[config.mk]
export PLATFORM = ihp-sg13g2
export DESIGN_NAME = zx_ram_arbiter_flat
export DESIGN_NICKNAME = d
export VERILOG_FILES = /design/src/rtl/zx_mem_pkg.sv /design/src/rtl/zx_ram_arbiter_if.sv /design/src/rtl/zx_rr_pick.sv /design/src/rtl/zx_ram_arbiter.sv /design/src/flat_wrapper.sv
export SDC_FILE = /design/constraint.sdc
export NUM_CORES = 1
export LEC_CHECK = 0
export ABC_CLOCK_PERIOD_IN_PS = 900
export BUFFER_PORTS_ARGS = -buffer_cell sg13g2_buf_1
export CAP_MARGIN = 5
export CORE_MARGIN = 20
export CORE_UTILIZATION = 44
export DETAILED_ROUTE_END_ITERATION = 7
export PLACE_DENSITY = 0.77
export SYNTH_ARGS = -nofsm -noshare
export SYNTH_HDL_FRONTEND = slang
export SYNTH_SLANG_ARGS = --single-unit
[constraint.sdc]
create_clock -name clk_a -period 0.9 [get_ports clk_a]
set_input_delay 0.045 -clock clk_a [delete_from_list [all_inputs] [get_ports clk_a]]
set_output_delay 0.045 -clock clk_a [all_outputs]
set_load 0.05 [all_outputs]
[src/rtl/zx_mem_pkg.sv]
`default_nettype none
// +----------------------------------------------------------------------------+
// | zx_mem_pkg                                                                 |
// | Shared types and default widths for the ZX RAM arbiter slice.             |
// | Revision: 1.0                                                              |
// +----------------------------------------------------------------------------+
package zx_mem_pkg;

  localparam int ZX_ADDR_W = 16;
  localparam int ZX_DATA_W = 8;

  typedef enum logic [1:0] {
    ST_IDLE    = 2'd0,
    ST_ISSUE   = 2'd1,
    ST_CAPTURE = 2'd2
  } arb_state_e;

  typedef enum logic {
    OWN_VID = 1'b0,
    OWN_CPU = 1'b1
  } owner_e;

endpackage
`default_nettype wire

[src/rtl/zx_ram_arbiter_if.sv]
`default_nettype none
// +----------------------------------------------------------------------------+
// | zx_ram_arbiter_if                                                          |
// | Video, CPU and RAM-side signal bundle; slave = arbiter, master = clients.  |
// | Revision: 1.0                                                              |
// +----------------------------------------------------------------------------+
interface zx_ram_arbiter_if
  import zx_mem_pkg::*;
#(
  parameter int ADDR_W = ZX_ADDR_W,
  parameter int DATA_W = ZX_DATA_W
);

  logic              vid_req;
  logic [ADDR_W-1:0] vid_addr;
  logic [DATA_W-1:0] vid_data;
  logic              vid_ack;

  logic              cpu_req;
  logic              cpu_we;
  logic [ADDR_W-1:0] cpu_addr;
  logic [DATA_W-1:0] cpu_din;
  logic [DATA_W-1:0] cpu_dout;
  logic              cpu_ack;
  logic              cpu_wait;

  logic              ram_we;
  logic [ADDR_W-1:0] ram_addr;
  logic [DATA_W-1:0] ram_din;
  logic [DATA_W-1:0] ram_dout;

  modport slave (
    input  vid_req, vid_addr, cpu_req, cpu_we, cpu_addr, cpu_din, ram_dout,
    output vid_data, vid_ack, cpu_dout, cpu_ack, cpu_wait, ram_we, ram_addr, ram_din
  );

  modport master (
    output vid_req, vid_addr, cpu_req, cpu_we, cpu_addr, cpu_din, ram_dout,
    input  vid_data, vid_ack, cpu_dout, cpu_ack, cpu_wait, ram_we, ram_addr, ram_din
  );

endinterface
`default_nettype wire

[src/rtl/zx_rr_pick.sv]
`default_nettype none
// +----------------------------------------------------------------------------+
// | zx_rr_pick                                                                 |
// | Two-way round-robin winner: video by default, CPU if video won last time.  |
// | Revision: 1.0                                                              |
// +----------------------------------------------------------------------------+
module zx_rr_pick
  import zx_mem_pkg::*;
(
  input  wire         vid_elig,
  input  wire         cpu_elig,
  input  wire owner_e last_grant,
  output logic        grant_valid,
  output owner_e      grant
);

  always_comb begin
    grant_valid = vid_elig | cpu_elig;
    grant       = OWN_VID;
    if (cpu_elig && (!vid_elig || (last_grant == OWN_VID))) begin
      grant = OWN_CPU;
    end
  end

endmodule
`default_nettype wire

[src/rtl/zx_ram_arbiter.sv]
`default_nettype none
// +----------------------------------------------------------------------------+
// | zx_ram_arbiter                                                             |
// | Shares one single-port RAM between video fetch and CPU, 3 cycles/access.   |
// | Revision: 1.0                                                              |
// +----------------------------------------------------------------------------+
module zx_ram_arbiter
  import zx_mem_pkg::*;
#(
  parameter int ADDR_W = ZX_ADDR_W,
  parameter int DATA_W = ZX_DATA_W
)
(
  input wire              clk_a,
  input wire              reset,
  zx_ram_arbiter_if.slave bus
);

  arb_state_e        r_state,    w_state_nxt;
  owner_e            r_owner,    w_owner_nxt;
  logic              r_acc_we,   w_acc_we_nxt;
  logic              r_ram_we,   w_ram_we_nxt;
  logic [ADDR_W-1:0] r_ram_addr, w_ram_addr_nxt;
  logic [DATA_W-1:0] r_ram_din,  w_ram_din_nxt;
  logic              r_vid_ack,  w_vid_ack_nxt;
  logic              r_cpu_ack,  w_cpu_ack_nxt;
  logic [DATA_W-1:0] r_vid_data, w_vid_data_nxt;
  logic [DATA_W-1:0] r_cpu_dout, w_cpu_dout_nxt;

  logic              w_vid_elig;
  logic              w_cpu_elig;
  logic              w_grant_valid;
  owner_e            w_grant;

  // A held request is stale during its own ack cycle.
  assign w_vid_elig = bus.vid_req & ~r_vid_ack;
  assign w_cpu_elig = bus.cpu_req & ~r_cpu_ack;

  // r_owner also serves as the last-grant memory for alternation.
  zx_rr_pick u_rr_pick (
    .vid_elig    (w_vid_elig),
    .cpu_elig    (w_cpu_elig),
    .last_grant  (r_owner),
    .grant_valid (w_grant_valid),
    .grant       (w_grant)
  );

  always_comb begin
    w_state_nxt    = r_state;
    w_owner_nxt    = r_owner;
    w_acc_we_nxt   = r_acc_we;
    w_ram_we_nxt   = 1'b0;
    w_ram_addr_nxt = r_ram_addr;
    w_ram_din_nxt  = r_ram_din;
    w_vid_ack_nxt  = 1'b0;
    w_cpu_ack_nxt  = 1'b0;
    w_vid_data_nxt = r_vid_data;
    w_cpu_dout_nxt = r_cpu_dout;

    case (r_state)
      ST_IDLE: begin
        if (w_grant_valid) begin
          w_state_nxt = ST_ISSUE;
          w_owner_nxt = w_grant;
          if (w_grant == OWN_CPU) begin
            w_ram_addr_nxt = bus.cpu_addr;
            w_ram_din_nxt  = bus.cpu_din;
            w_ram_we_nxt   = bus.cpu_we;
            w_acc_we_nxt   = bus.cpu_we;
          end else begin
            w_ram_addr_nxt = bus.vid_addr;
            w_acc_we_nxt   = 1'b0;
          end
        end
      end

      ST_ISSUE: begin
        w_state_nxt = ST_CAPTURE;
      end

      ST_CAPTURE: begin
        w_state_nxt = ST_IDLE;
        if (r_owner == OWN_CPU) begin
          w_cpu_ack_nxt = 1'b1;
          if (!r_acc_we) begin
            w_cpu_dout_nxt = bus.ram_dout;
          end
        end else begin
          w_vid_ack_nxt  = 1'b1;
          w_vid_data_nxt = bus.ram_dout;
        end
      end

      default: begin
        w_state_nxt = ST_IDLE;
      end
    endcase
  end

  always_ff @(posedge clk_a) begin
    if (reset) begin
      r_state    <= ST_IDLE;
      r_owner    <= OWN_CPU;
      r_acc_we   <= 1'b0;
      r_ram_we   <= 1'b0;
      r_ram_addr <= '0;
      r_ram_din  <= '0;
      r_vid_ack  <= 1'b0;
      r_cpu_ack  <= 1'b0;
      r_vid_data <= '0;
      r_cpu_dout <= '0;
    end else begin
      r_state    <= w_state_nxt;
      r_owner    <= w_owner_nxt;
      r_acc_we   <= w_acc_we_nxt;
      r_ram_we   <= w_ram_we_nxt;
      r_ram_addr <= w_ram_addr_nxt;
      r_ram_din  <= w_ram_din_nxt;
      r_vid_ack  <= w_vid_ack_nxt;
      r_cpu_ack  <= w_cpu_ack_nxt;
      r_vid_data <= w_vid_data_nxt;
      r_cpu_dout <= w_cpu_dout_nxt;
    end
  end

  // Masking with reset keeps a write aborted in ISSUE from reaching the RAM.
  assign bus.ram_we   = r_ram_we & ~reset;
  assign bus.ram_addr = r_ram_addr;
  assign bus.ram_din  = r_ram_din;
  assign bus.vid_ack  = r_vid_ack;
  assign bus.vid_data = r_vid_data;
  assign bus.cpu_ack  = r_cpu_ack;
  assign bus.cpu_dout = r_cpu_dout;
  assign bus.cpu_wait = bus.cpu_req & ~r_cpu_ack;

endmodule
`default_nettype wire
[src/flat_wrapper.sv]
// flat-port wrapper written by rule: the top's interface ports become plain ports
module zx_ram_arbiter_flat import zx_mem_pkg::*;
#(
  parameter int ADDR_W = ZX_ADDR_W,
  parameter int DATA_W = ZX_DATA_W
)
  (clk_a, reset, bus_vid_req, bus_vid_addr, bus_cpu_req, bus_cpu_we, bus_cpu_addr, bus_cpu_din, bus_ram_dout, bus_vid_data, bus_vid_ack, bus_cpu_dout, bus_cpu_ack, bus_cpu_wait, bus_ram_we, bus_ram_addr, bus_ram_din);
  zx_ram_arbiter_if #(.ADDR_W(ADDR_W), .DATA_W(DATA_W)) bus_i ();
  input wire clk_a;
  input wire reset;
  input wire logic [$bits(bus_i.vid_req)-1:0] bus_vid_req;
  input wire logic [$bits(bus_i.vid_addr)-1:0] bus_vid_addr;
  input wire logic [$bits(bus_i.cpu_req)-1:0] bus_cpu_req;
  input wire logic [$bits(bus_i.cpu_we)-1:0] bus_cpu_we;
  input wire logic [$bits(bus_i.cpu_addr)-1:0] bus_cpu_addr;
  input wire logic [$bits(bus_i.cpu_din)-1:0] bus_cpu_din;
  input wire logic [$bits(bus_i.ram_dout)-1:0] bus_ram_dout;
  output wire logic [$bits(bus_i.vid_data)-1:0] bus_vid_data;
  output wire logic [$bits(bus_i.vid_ack)-1:0] bus_vid_ack;
  output wire logic [$bits(bus_i.cpu_dout)-1:0] bus_cpu_dout;
  output wire logic [$bits(bus_i.cpu_ack)-1:0] bus_cpu_ack;
  output wire logic [$bits(bus_i.cpu_wait)-1:0] bus_cpu_wait;
  output wire logic [$bits(bus_i.ram_we)-1:0] bus_ram_we;
  output wire logic [$bits(bus_i.ram_addr)-1:0] bus_ram_addr;
  output wire logic [$bits(bus_i.ram_din)-1:0] bus_ram_din;
  assign bus_i.vid_req = bus_vid_req;
  assign bus_i.vid_addr = bus_vid_addr;
  assign bus_i.cpu_req = bus_cpu_req;
  assign bus_i.cpu_we = bus_cpu_we;
  assign bus_i.cpu_addr = bus_cpu_addr;
  assign bus_i.cpu_din = bus_cpu_din;
  assign bus_i.ram_dout = bus_ram_dout;
  assign bus_vid_data = bus_i.vid_data;
  assign bus_vid_ack = bus_i.vid_ack;
  assign bus_cpu_dout = bus_i.cpu_dout;
  assign bus_cpu_ack = bus_i.cpu_ack;
  assign bus_cpu_wait = bus_i.cpu_wait;
  assign bus_ram_we = bus_i.ram_we;
  assign bus_ram_addr = bus_i.ram_addr;
  assign bus_ram_din = bus_i.ram_din;
  zx_ram_arbiter #(.ADDR_W(ADDR_W), .DATA_W(DATA_W)) u_core (.clk_a(clk_a), .reset(reset), .bus(bus_i));
endmodule
==> results of run 1 <==
cell usage after synthesis:
master    number
tiehi          1
buf_16         1
nand2_1       65
nor2b_2        2
or2_1          1
buf_1          7
nand3_1        1
a21oi_1       32
dfrbpq_1      47
o21ai_1        1
nand3b_1       3
nor3_1         2
and3_1         1
a21oi_2        9
buf_8          2
nor2_1         4
nor2_2         1
buf_2          1
nand2b_1       2
a221oi_1      16
nand2_2        1
nor2b_1        3
inv_1         18
buf_4          4
and2_1         1
flip-flops by register name, indices dropped and copies added (netlist names):
| register | count |
|---|---|
| u_core.bus.cpu_ack | 1 |
| u_core.bus.cpu_dout | 8 |
| u_core.bus.ram_addr | 16 |
| u_core.bus.ram_din | 8 |
| u_core.bus.vid_ack | 1 |
| u_core.bus.vid_data | 8 |
| u_core.r_acc_we | 1 |
| u_core.r_owner | 1 |
| u_core.r_ram_we | 1 |
| u_core.r_state | 2 |
critical path: stages (launching register included):
cell and delay (ps):
dfrbpq_1 190, nand3b_1 170, nand2_2 160, buf_8 110
nand2_2 40, a221oi_1 150
per-layer routing:
layer   vias to the layer above  wire length, um  part of all wire  global-route usage
Metal4                        0              358             0.033                   0
Metal5                        -                0                 0                   0
Metal2                     1018             6150              0.57               0.215
Metal1                     1205                -                 -                   -
Metal3                       64             4300              0.40               0.111
stage by stage:
step / utilization / setup TNS [ps] / cell area [um^2]
finish: 0.750 / -1030 / 6440
global route: 0.750 / -2870 / 6440
CTS: 0.722 / -403 / 6190
detailed placement: 0.611 / -501 / 5250
global placement: 0.611 / -115 / 5250
floorplan: - / -4250 / 4390
final cells by class:
cell class | instances | area (um^2)
Tie cell | 47 | 341
Clock inverter | 1 | 5.44
Clock buffer | 15 | 174
Multi-Input combinational cell | 145 | 1600
Sequential cell | 47 | 2310
Fill cell | 364 | 2140
Timing Repair Buffer | 185 | 1910
Inverter | 18 | 98.0
how the worst max path moves through the flow:
stage	cells past startpoint	from	end
global route	5	u_core.bus.vid_ack$_SDFF_PP0_	u_core.bus.ram_addr[10]$_SDFFE_PP0P_
global placement	5	u_core.bus.vid_ack$_SDFF_PP0_	u_core.bus.ram_addr[2]$_SDFFE_PP0P_
CTS	5	u_core.bus.vid_ack$_SDFF_PP0_	u_core.bus.ram_addr[9]$_SDFFE_PP0P_
detailed placement	5	u_core.bus.vid_ack$_SDFF_PP0_	u_core.bus.ram_addr[9]$_SDFFE_PP0P_
floorplan	6	u_core.bus.cpu_ack$_SDFF_PP0_	u_core.bus.ram_addr[4]$_SDFFE_PP0P_
finish	5	u_core.bus.vid_ack$_SDFF_PP0_	u_core.bus.ram_addr[10]$_SDFFE_PP0P_
power groups by stage:
stage	Clock [mW]	Combinational, mW	Sequential, mW
4_1_cts	0.961	0.912	3.03
6_report	0.945	0.986	3.04
3_5_place_dp	0	0.765	3.07
5_1_grt	1.04	1.05	3.04
3_3_place_gp	0	0.756	3.06
2_1_floorplan	0	0.336	3.27
cell families (layout without fill, tap and decap cells):
kind of cell,count (synthesis),after routing,synth area share
flip-flops,47,47,0.580
AO/OA/AOI/OAI,58,58,0.167
AND/OR/NAND/NOR,87,87,0.174
buffers and inverters,33,219,0.0777
other,1,47,0.00183
layout by cell type (no fill, tap or decap):
cell           Yosys  routed
buf_4              4       9
a21oi_2            9      26
nand2b_1           2       2
nand2_1           65      27
nand2_2            1      39
buf_2              1      13
a21oi_1           32      15
or2_2              0       1
dfrbpq_2           0       3
buf_1              7     130
and2_2             0       1
nor3_1             2       1
a221oi_1          16      16
inv_1             18      19
nor2_1             4       2
o21ai_1            1       1
nor2b_1            3       3
buf_8              2      15
and3_1             1       1
nand3_1            1       1
nor3_2             0       1
dfrbpq_1          47      44
tiehi              1      47
nand3b_1           3       3
dlygate4sd3_1      0      33
nor2_2             1       3
nor2b_2            2       2
timing repair:
| action | in CTS | in global routing |
|---|---|---|
| pin swaps | 25 | 38 |
| cloned | 0 | 0 |
| setup buffers | 17 | 5 |
| setup endpoints to repair | 31 | 44 |
| gates resized for setup | 23 | 44 |
| endpoints found under the hold margin | 39 | 0 |
| hold buffers | 33 | 0 |
==> key figures, run 1 <==
Clock network
  • Clock Sinks: 47
  • Worst-Skew Late Latency: between 200 and 250 ps
  • TritonCTS Buffers: 9
  • CTS tree: built
  • CTS clk-pin slew, worst paths: 50 ps
  • CTS root buffer: buf_4
  • H-tree depth: 3
  • Clock Path Buffers: 2

Timing
  • Worst slew pin tran: 236 ps
  • Final Hold Fails: 0
  • Pins over their slew limit: 0
  • Skew final: around 3.7 ps
  • Setup ws final: -69.0 ps
  • Minimum clock period: a little under 1000 ps
  • Fin Hold WS: 25.2 ps
  • RSZ-0062 raised after global routing: yes
  • F_max: 1030 MHz
  • Period utilization: 1.08
  • Final setup viols: 33
  • Rel. slew slack: 0.906
  • Max-fanout violation count: 0

Flow run
  • Max_cap viols: 0

Place
  • PortBufs: 96
  • Final GP Congestion: 0.513
  • Setup WS pre-CTS: -52.2 ps
  • Placed insts: 390
  • Hpwl dp: between 7 and 8 mm

GRT
  • GRT overflow: 0
  • First-pass GRT wire length: 15.3 mm
  • Number of global-route vias before repair: roughly 2300
  • Initial antenna violation count: 0
  • Pin count of the biggest net entering global routing: 9
  • GR Util All Layers: 0.0780

Synthesis
  • Cell area after synthesis: 0.00397 mm^2
  • Yosys top cell by area: dfrbpq_1
  • Post-Syn Area per Cell: 17.6 um^2
  • Seq cells post-synth: 47
  • Area contributors post-synth: dfrbpq_1 58%, nand2_1 12%, a21oi_1 7.3%, a221oi_1 5.9%, a21oi_2 3.3%
  • Synth Instances: 226
  • Synth warnings: 1
  • Synth top area share: 0.580
  • Post-synthesis sequential area ratio: 0.580
  • Cell variety after synth: 25

Drt
  • Pre-antenna DRT Iters: 4
  • Via count: roughly 2300
  • Vias per Instance: 4.99
  • Number of remaining DRC errors: 0
  • Wire per inst: 23.6 um
  • Starting DRT DRC Count: between 150 and 200
  • Total Wirelength: between 10 and 15 mm
  • Post-route antenna net violation count: 0

Power and ir drop
  • Clock network fraction of design power: 0.190
  • Sequential share of power: 0.612
  • Worst VDD drop: 8.30 mV
  • P_sw: 1.12 mW
  • Gate power share: 0.198
  • Pint: 3.85 mW
  • Sw Ratio: 0.226
  • P_leak: 186 nW
  • Total Power: between 4 and 5 mW
  • Power Dens Cells: between 700 and 800 mW/mm^2

Cells and area
  • Number of antenna diodes: 0
  • Layout cell share with drive strength beyond 1: 0.247
  • Final #Nets: 506
  • P&R area growth vs syn: 62.2%
  • Cell Count, Final, Fillers Out: 458

Setup path
  • WP data arrival: 1060 ps
  • WS Path Type: flip-flop to flip-flop
  • Worst R2R Setup Slack: -70 ps
  • CP required: between 900 and 1000 ps
  • Critical-path maximum fanout: 5
  • Crit. End Element: flip-flop
  • R2R cell count: 5
  • Worst r2r src: u_core.bus.vid_ack$_SDFF_PP0_
  • FF-to-FF End: u_core.bus.ram_addr[10]$_SDFFE_PP0P_
  • CP Launch Type: flip-flop

Floorplan
  • Die area: 0.0182 mm^2
  • Initial Util: 0.463
  • CORE AREA: 0.00858 mm^2
  • # Taps: 0
  • Die X: 135 um
  • Number of placement rows: 24
  • DIE HEIGHT: 135 um
  • I/O pins: 97

Status
  • Failing checks: negative setup slack
  • Status: complete, but fails checks

Worst hold path
  • Hold depth: 3
  • Endpoint, Worst Hold: u_core.bus.ram_addr[15]$_SDFFE_PP0P_
  • Worst Min Path Start: bus_cpu_addr[15]
  • Hold/Removal Path Class: input pin to flip-flop
No activity file was read; power rests on OpenSTA's default activity.
==> run 2: changes to the inputs <==
--- a/config.mk
+++ b/config.mk
@@ -12,6 +12,7 @@
 export CORE_UTILIZATION = 44
 export DETAILED_ROUTE_END_ITERATION = 7
 export PLACE_DENSITY = 0.77
+export REMOVE_ABC_BUFFERS = 1
 export SYNTH_ARGS = -nofsm -noshare
 export SYNTH_HDL_FRONTEND = slang
 export SYNTH_SLANG_ARGS = --single-unit
==> constraint.sdc (replaced) <==
create_clock -name clk_a -period 0.9 [get_ports clk_a]
set_input_delay 0.045 -clock clk_a [delete_from_list [all_inputs] [get_ports clk_a]]
set_output_delay 0.045 -clock clk_a [all_outputs]
set_load 0.02 [all_outputs]
==> run 2 against run 1 <==
The run still ends with negative setup slack unresolved. Critical path depth is 2 higher. Sequential power hardly changed. Final cell count is 3.5% lower. Total power is 6.4% lower. Flip-flop and latch count stayed put. Largest cell class unchanged.
==> key figures, run 2 (synthesis results as in run 1) <==
GRT
  • Initial antenna violation count: 0 (unchanged)
  • GRT overflow: 0 (unchanged)
  • First-pass GRT wire length: 14.9 mm (was 15.3 mm)
  • GR Util All Layers: 0.0760 (was 0.0780)
  • Pin count of the biggest net entering global routing: 9 (unchanged)
  • Number of global-route vias before repair: 2215 (was 2273)

Drt
  • Post-route antenna net violation count: 0 (unchanged)
  • Total Wirelength: 10.0 mm (was 10.8 mm)
  • Pre-antenna DRT Iters: 4 (unchanged)
  • Starting DRT DRC Count: 125 (was 199)
  • Metal4 routed WL: 333 um (was 358 um)
  • Via count: 2168 (was 2287)
  • Wire per inst: 22.7 um (was 23.6 um)
  • Metal2 Routed Length: 5.90 mm (was 6.15 mm)
  • Number of remaining DRC errors: 0 (unchanged)
  • Vias per Instance: 4.90 (was 4.99)
  • DR WL Metal3: 3.81 mm (was 4.30 mm)

Floorplan
  • # Taps: 0 (unchanged)
  • Die area: 0.0182 mm^2 (unchanged)
  • I/O pins: 97 (unchanged)
  • Initial Util: 0.463 (unchanged)
  • CORE AREA: 0.00858 mm^2 (unchanged)
  • Number of placement rows: 24 (unchanged)
  • DIE HEIGHT: 135 um (unchanged)
  • Die X: 135 um (unchanged)

Clock network
  • CTS root buffer: buf_4 (unchanged)
  • Clock Sinks: 47 (unchanged)
  • H-tree depth: 3 (unchanged)
  • Worst-Skew Late Latency: 230 ps (was 240 ps)
  • CTS tree: built (unchanged)
  • TritonCTS Buffers: 9 (unchanged)
  • CTS clk-pin slew, worst paths: 50 ps (about the same)
  • Clock Path Buffers: 2 (unchanged)

Place
  • Placed Area: 0.00515 mm^2 (was 0.00525 mm^2)
  • Hpwl dp: 7.69 mm (was 7.42 mm)
  • PortBufs: 96 (unchanged)
  • Final GP Congestion: 0.542 (was 0.513)

Timing
  • Minimum clock period: 932 ps (was 969 ps)
  • Worst slew pin tran: 193 ps (was 236 ps)
  • Final setup viols: 16 (was 33)
  • Final Hold Fails: 0 (unchanged)
  • F_max: 1070 MHz (was 1030 MHz)
  • Period utilization: 1.04 (was 1.08)
  • Setup TNS Final: -289 ps (was -1030 ps)
  • Setup ws final: -31.9 ps (was -69.0 ps)
  • Skew final: 4.64 ps (was 3.71 ps)
  • Pins over their slew limit: 0 (unchanged)
  • RSZ-0062 raised after global routing: yes (unchanged)
  • Max-fanout violation count: 0 (unchanged)
  • Rel. slew slack: 0.923 (was 0.906)

Power and ir drop
  • P_leak: 197 nW (was 186 nW)
  • Worst VDD drop: 13.8 mV (was 8.30 mV)
  • Total Power: 4.65 mW (was 4.97 mW)
  • Power Dens Cells: 763 mW/mm^2 (was 772 mW/mm^2)

Cells and area
  • Final #Nets: 496 (was 506)
  • Most common cell after layout, fill and taps aside: buf_1 (unchanged)
  • Layout cell share with drive strength beyond 1: 0.170 (was 0.247)
  • P&R area growth vs syn: 53.7% (was 62.2%)
  • Number of antenna diodes: 0 (unchanged)
  • Fin util: 0.712 (was 0.750)
  • Design Area, Final: 0.00610 mm^2 (was 0.00644 mm^2)
  • Largest register FFs: 16 (unchanged)
  • Most frequent cells in the layout: 119 x buf_1, 54 x nand2_1, 47 x tiehi (was 130 x buf_1, 47 x tiehi, 44 x dfrbpq_1)

Worst hold path
  • Hold/Removal Path Class: input pin to flip-flop (unchanged)

Setup path
  • CP required: 1010 ps (was 990 ps)
  • WP data arrival: 1040 ps (was 1060 ps)
  • Crit. End Element: flip-flop (unchanged)
  • CP Launch Type: flip-flop (unchanged)
  • WS Path Type: flip-flop to flip-flop (unchanged)
  • Critical-path maximum fanout: 4 (was 5)

Status
  • Status: complete, but fails checks (unchanged)
  • Failing checks: negative setup slack (unchanged)

Flow run
  • Max_cap viols: 0 (unchanged)
run 2: cell types whose count changed in the layout (fill, tap and decap cells not counted), moves of 2 or more:
cell	before	now
nand2_1	27	54
a21oi_2	26	19
nand2_2	39	12
a21oi_1	15	22
buf_1	130	119
buf_4	9	12
buf_2	13	11
buf_8	15	9
run 2: layout make-up:
class | count | area (um^2)
sequential | 47 | 2310
clock buffer | 9 | 131
timing repair buffer | 175 | 1760
clock inverter | 1 | 5.44
tie | 47 | 341
inverter | 18 | 98.0
multi-input combinational | 145 | 1460
fill | 396 | 2470
run 2: worst paths after layout:
path	startpoint	endpoint	slack, ps	cells past startpoint
min reg2reg	u_core.bus.cpu_dout[1]$_SDFFE_PP0P_	u_core.bus.cpu_dout[1]$_SDFFE_PP0P_	300	2
min	bus_vid_addr[11]	u_core.bus.ram_addr[11]$_SDFFE_PP0P_	7	3
max	u_core.bus.vid_ack$_SDFF_PP0_	u_core.bus.ram_din[1]$_SDFFE_PP0P_	-30	7
max reg2reg	u_core.bus.vid_ack$_SDFF_PP0_	u_core.bus.ram_din[1]$_SDFFE_PP0P_	-30	7
run 2: through the flow:
stage / hold WS [ps] / instances / setup WS (ps)
5_1_grt: 3.54 / 442 / -116
3_3_place_gp: 205 / 387 / -55.6
4_1_cts: 0.373 / 431 / -23.5
6_report: 7.45 / 442 / -31.9
2_1_floorplan: 97.7 / 257 / -877
3_5_place_dp: 217 / 387 / -67.0
run 2: what timing repair did:
| item | CTS | global route |
|---|---|---|
| setup buffers | 6 | 6 |
| gates resized for setup | 25 | 20 |
| pin swaps | 23 | 11 |
| endpoints found under the hold margin | 33 | 5 |
| hold buffers | 28 | 5 |
| endpoints found under the setup margin | 25 | 40 |
run 2: power by group:
| group | switching (mW) | internal, mW | total (mW) |
|---|---|---|---|
| combinational | 0.404 | 0.376 | 0.780 |
| clock | 0.463 | 0.371 | 0.834 |
| sequential | 0.0458 | 2.99 | 3.04 |
run 2: worst max-delay path, stage by stage, from the launching register on:
cell      delay, ps
dfrbpq_2        200
nand3b_1        170
buf_1           110
nand3_1          40
buf_4           100
buf_8            80
nand2_2          50
a21oi_2          60
run 2: metal layers:
layer,share of wire,GRT usage,up-vias
Metal3,0.38,0.101,59
Metal4,0.033,0.00184,0
Metal1,-,-,1183
Metal5,0,0,-
Metal2,0.59,0.216,926
==> run 3: changes to the inputs <==
==> constraint.sdc (replaced) <==
create_clock -name clk_a -period 0.9 [get_ports clk_a]
set_input_delay 0.045 -clock clk_a [delete_from_list [all_inputs] [get_ports clk_a]]
set_output_delay 0.045 -clock clk_a [all_outputs]
set_load 0.1 [all_outputs]
==> run 3 against run 2 <==
The run still ends with negative setup slack unresolved. Final cell count fell by 0.45%. Clock skew fell by 0.54 ps. Hold slack improved by 8.5 ps. Wire length rose by 6.8%. Sequential power barely moved. Utilization rose by 3.9 points. First-iteration DRC count rose by 7.2%. Flip-flop and latch count did not move. Clock power fell by 2%. Global-route usage rose by 0.45 points. Clock-buffer cell count did not move. Via count rose by 1.4%. Critical path type unchanged. Critical endpoint is now u_core.bus.ram_addr[6]$_SDFFE_PP0P_. Largest cell class unchanged. Largest power group unchanged.
==> key figures, run 3 (synthesis results as in run 1) <==
Drt
  • Starting DRT DRC Count: 134 (was 125)
  • DR WL Metal3: 3.85 mm (was 3.81 mm)
  • Post-route antenna net violation count: 0 (unchanged)
  • Pre-antenna DRT Iters: 4 (unchanged)
  • Metal2 Routed Length: 6.58 mm (was 5.90 mm)
  • Via count: 2199 (was 2168)
  • Metal4 routed WL: 293 um (was 333 um)
  • Number of remaining DRC errors: 0 (unchanged)
  • Vias per Instance: 5.00 (was 4.90)
  • Total Wirelength: 10.7 mm (was 10.0 mm)
  • Wire per inst: 24.4 um (was 22.7 um)

Status
  • Failing checks: negative setup slack (unchanged)
  • Status: complete, but fails checks (unchanged)

Setup path
  • Critical path, cell by cell: nor2b_2 -> o21ai_1 -> buf_1 -> buf_8 -> buf_16 -> a21oi_2 -> a221oi_1 (was nand3b_1 -> buf_1 -> nand3_1 -> buf_4 -> buf_8 -> nand2_2 -> a21oi_2)
  • Crit. End Element: flip-flop (unchanged)
  • WP data arrival: 1030 ps (was 1040 ps)
  • Critical-path maximum fanout: 8 (was 4)
  • WS Path Type: flip-flop to flip-flop (unchanged)
  • Crit-path max cell delay: 200 ps (about the same)
  • CP required: 980 ps (was 1010 ps)
  • Worst path slowest cell: dfrbpq_2 (unchanged)
  • CP Launch Type: flip-flop (unchanged)

Timing
  • Minimum clock period: 953 ps (was 932 ps)
  • Pins over their slew limit: 0 (unchanged)
  • F_max: 1050 MHz (was 1070 MHz)
  • Fin Hold WS: 15.9 ps (was 7.45 ps)
  • Setup ws final: -53.1 ps (was -31.9 ps)
  • Skew final: 4.10 ps (was 4.64 ps)
  • Final setup viols: 30 (was 16)
  • Final Hold Fails: 0 (unchanged)
  • Max-fanout violation count: 0 (unchanged)
  • Rel. slew slack: 0.908 (was 0.923)
  • Worst slew pin tran: 230 ps (was 193 ps)
  • Period utilization: 1.06 (was 1.04)
  • RSZ-0062 raised after global routing: yes (unchanged)

GRT
  • GRT overflow: 0 (unchanged)
  • Pin count of the biggest net entering global routing: 9 (unchanged)
  • Initial antenna violation count: 0 (unchanged)
  • First-pass GRT wire length: 16.0 mm (was 14.9 mm)
  • GR Util All Layers: 0.0805 (was 0.0760)
  • Number of global-route vias before repair: 2286 (was 2215)

Power and ir drop
  • P_sw: 1.30 mW (was 0.912 mW)
  • Clock network fraction of design power: 0.159 (was 0.179)
  • Worst VDD drop: 9.83 mV (was 13.8 mV)
  • Total Power: 5.12 mW (was 4.65 mW)
  • P_leak: 185 nW (was 197 nW)
  • Pint: 3.82 mW (was 3.74 mW)
  • Sw Ratio: 0.254 (was 0.196)
  • Gate power share: 0.245 (was 0.168)
  • Sequential share of power: 0.595 (was 0.653)
  • Power Dens Cells: 796 mW/mm^2 (was 763 mW/mm^2)

Floorplan
  • # Taps: 0 (unchanged)
  • I/O pins: 97 (unchanged)
  • DIE HEIGHT: 135 um (unchanged)
  • Initial Util: 0.463 (unchanged)
  • CORE AREA: 0.00858 mm^2 (unchanged)
  • Die X: 135 um (unchanged)
  • Number of placement rows: 24 (unchanged)
  • Die area: 0.0182 mm^2 (unchanged)

Cells and area
  • Most common cell after layout, fill and taps aside: buf_1 (unchanged)
  • Cell Count, Final, Fillers Out: 440 (was 442)
  • P&R area growth vs syn: 62.1% (was 53.7%)
  • Design Area, Final: 0.00644 mm^2 (was 0.00610 mm^2)
  • Final #Nets: 494 (was 496)
  • Fillers: 376 (was 396)
  • Fin util: 0.750 (was 0.712)
  • Number of antenna diodes: 0 (unchanged)
  • Largest register FFs: 16 (unchanged)
  • Most frequent cells in the layout: 76 x buf_1, 48 x buf_2, 47 x tiehi (was 119 x buf_1, 54 x nand2_1, 47 x tiehi)
  • Layout cell share with drive strength beyond 1: 0.364 (was 0.170)

Clock network
  • CTS clk-pin slew, worst paths: 50 ps (about the same)
  • Clock Path Buffers: 2 (unchanged)
  • TritonCTS Buffers: 9 (unchanged)
  • Worst-Skew Late Latency: 220 ps (was 230 ps)
  • Clock Sinks: 47 (unchanged)
  • H-tree depth: 3 (unchanged)
  • CTS root buffer: buf_4 (unchanged)
  • CTS tree: built (unchanged)

Place
  • Placed insts: 388 (was 387)
  • Placed Area: 0.00528 mm^2 (was 0.00515 mm^2)
  • Hpwl dp: 7.64 mm (was 7.69 mm)
  • Final GP Congestion: 0.550 (was 0.542)
  • PortBufs: 96 (unchanged)

Worst hold path
  • Hold/Removal Path Class: input pin to flip-flop (unchanged)

Flow run
  • Max_cap viols: 0 (unchanged)
## run 3: worst max-delay path, delay by kind of cell (launching register included)
| kind | cells | cell delay [ps] |
|---|---|---|
| AO/OA/AOI/OAI | 3 | 280 |
| buffers and inverters | 3 | 280 |
| AND/OR/NAND/NOR | 1 | 40 |
| flip-flops | 1 | 200 |
## run 3: routing by layer
metal | track usage | share of wire | vias to the layer above
Metal5 | 0 | 0 | -
Metal4 | 0.00289 | 0.027 | 0
Metal3 | 0.101 | 0.36 | 49
Metal2 | 0.236 | 0.61 | 970
Metal1 | - | - | 1180
## run 3: final timing paths
kind / startpoint / end / cells past startpoint / slack, ps
max: u_core.bus.cpu_ack$_SDFF_PP0_ / u_core.bus.ram_addr[6]$_SDFFE_PP0P_ / 7 / -50
min: bus_cpu_din[2] / u_core.bus.ram_din[2]$_SDFFE_PP0P_ / 3 / 20
min reg2reg: u_core.bus.cpu_dout[4]$_SDFFE_PP0P_ / u_core.bus.cpu_dout[4]$_SDFFE_PP0P_ / 2 / 300
max reg2reg: u_core.bus.cpu_ack$_SDFF_PP0_ / u_core.bus.ram_addr[6]$_SDFFE_PP0P_ / 7 / -50
## run 3: area by class of cell
type,count,area (um^2),area share
clock inverter,1,5.44,0.000846
tie,47,341,0.0530
sequential,47,2310,0.359
multi-input combinational,145,1640,0.255
inverter,18,98.0,0.0152
clock buffer,9,131,0.0203
timing repair buffer,173,1910,0.297
## run 3: per-stage QoR
stage               worst slack, ps  setup TNS (ps)
floorplan                     -1430          -33030
global placement              -5.21           -6.98
detailed placement            -71.5            -690
CTS                           -28.0            -114
global route                   -128           -2680
finish                        -53.1            -761
## run 3: power by group through the flow
stage               combinational, mW  clock, mW  sequential, mW
finish                           1.26      0.815            3.05
global route                     1.33      0.910            3.06
CTS                              1.13      0.842            3.04
detailed placement               1.01          0            3.07
global placement                0.995          0            3.07
floorplan                       0.257          0            3.49
## run 3: timing repair
item | CTS | global route
hold buffers | 29 | 1
endpoints found under the setup margin | 40 | 40
endpoints found under the hold margin | 34 | 1
pin swaps | 15 | 38
resized for setup | 25 | 61
setup buffers | 10 | 2
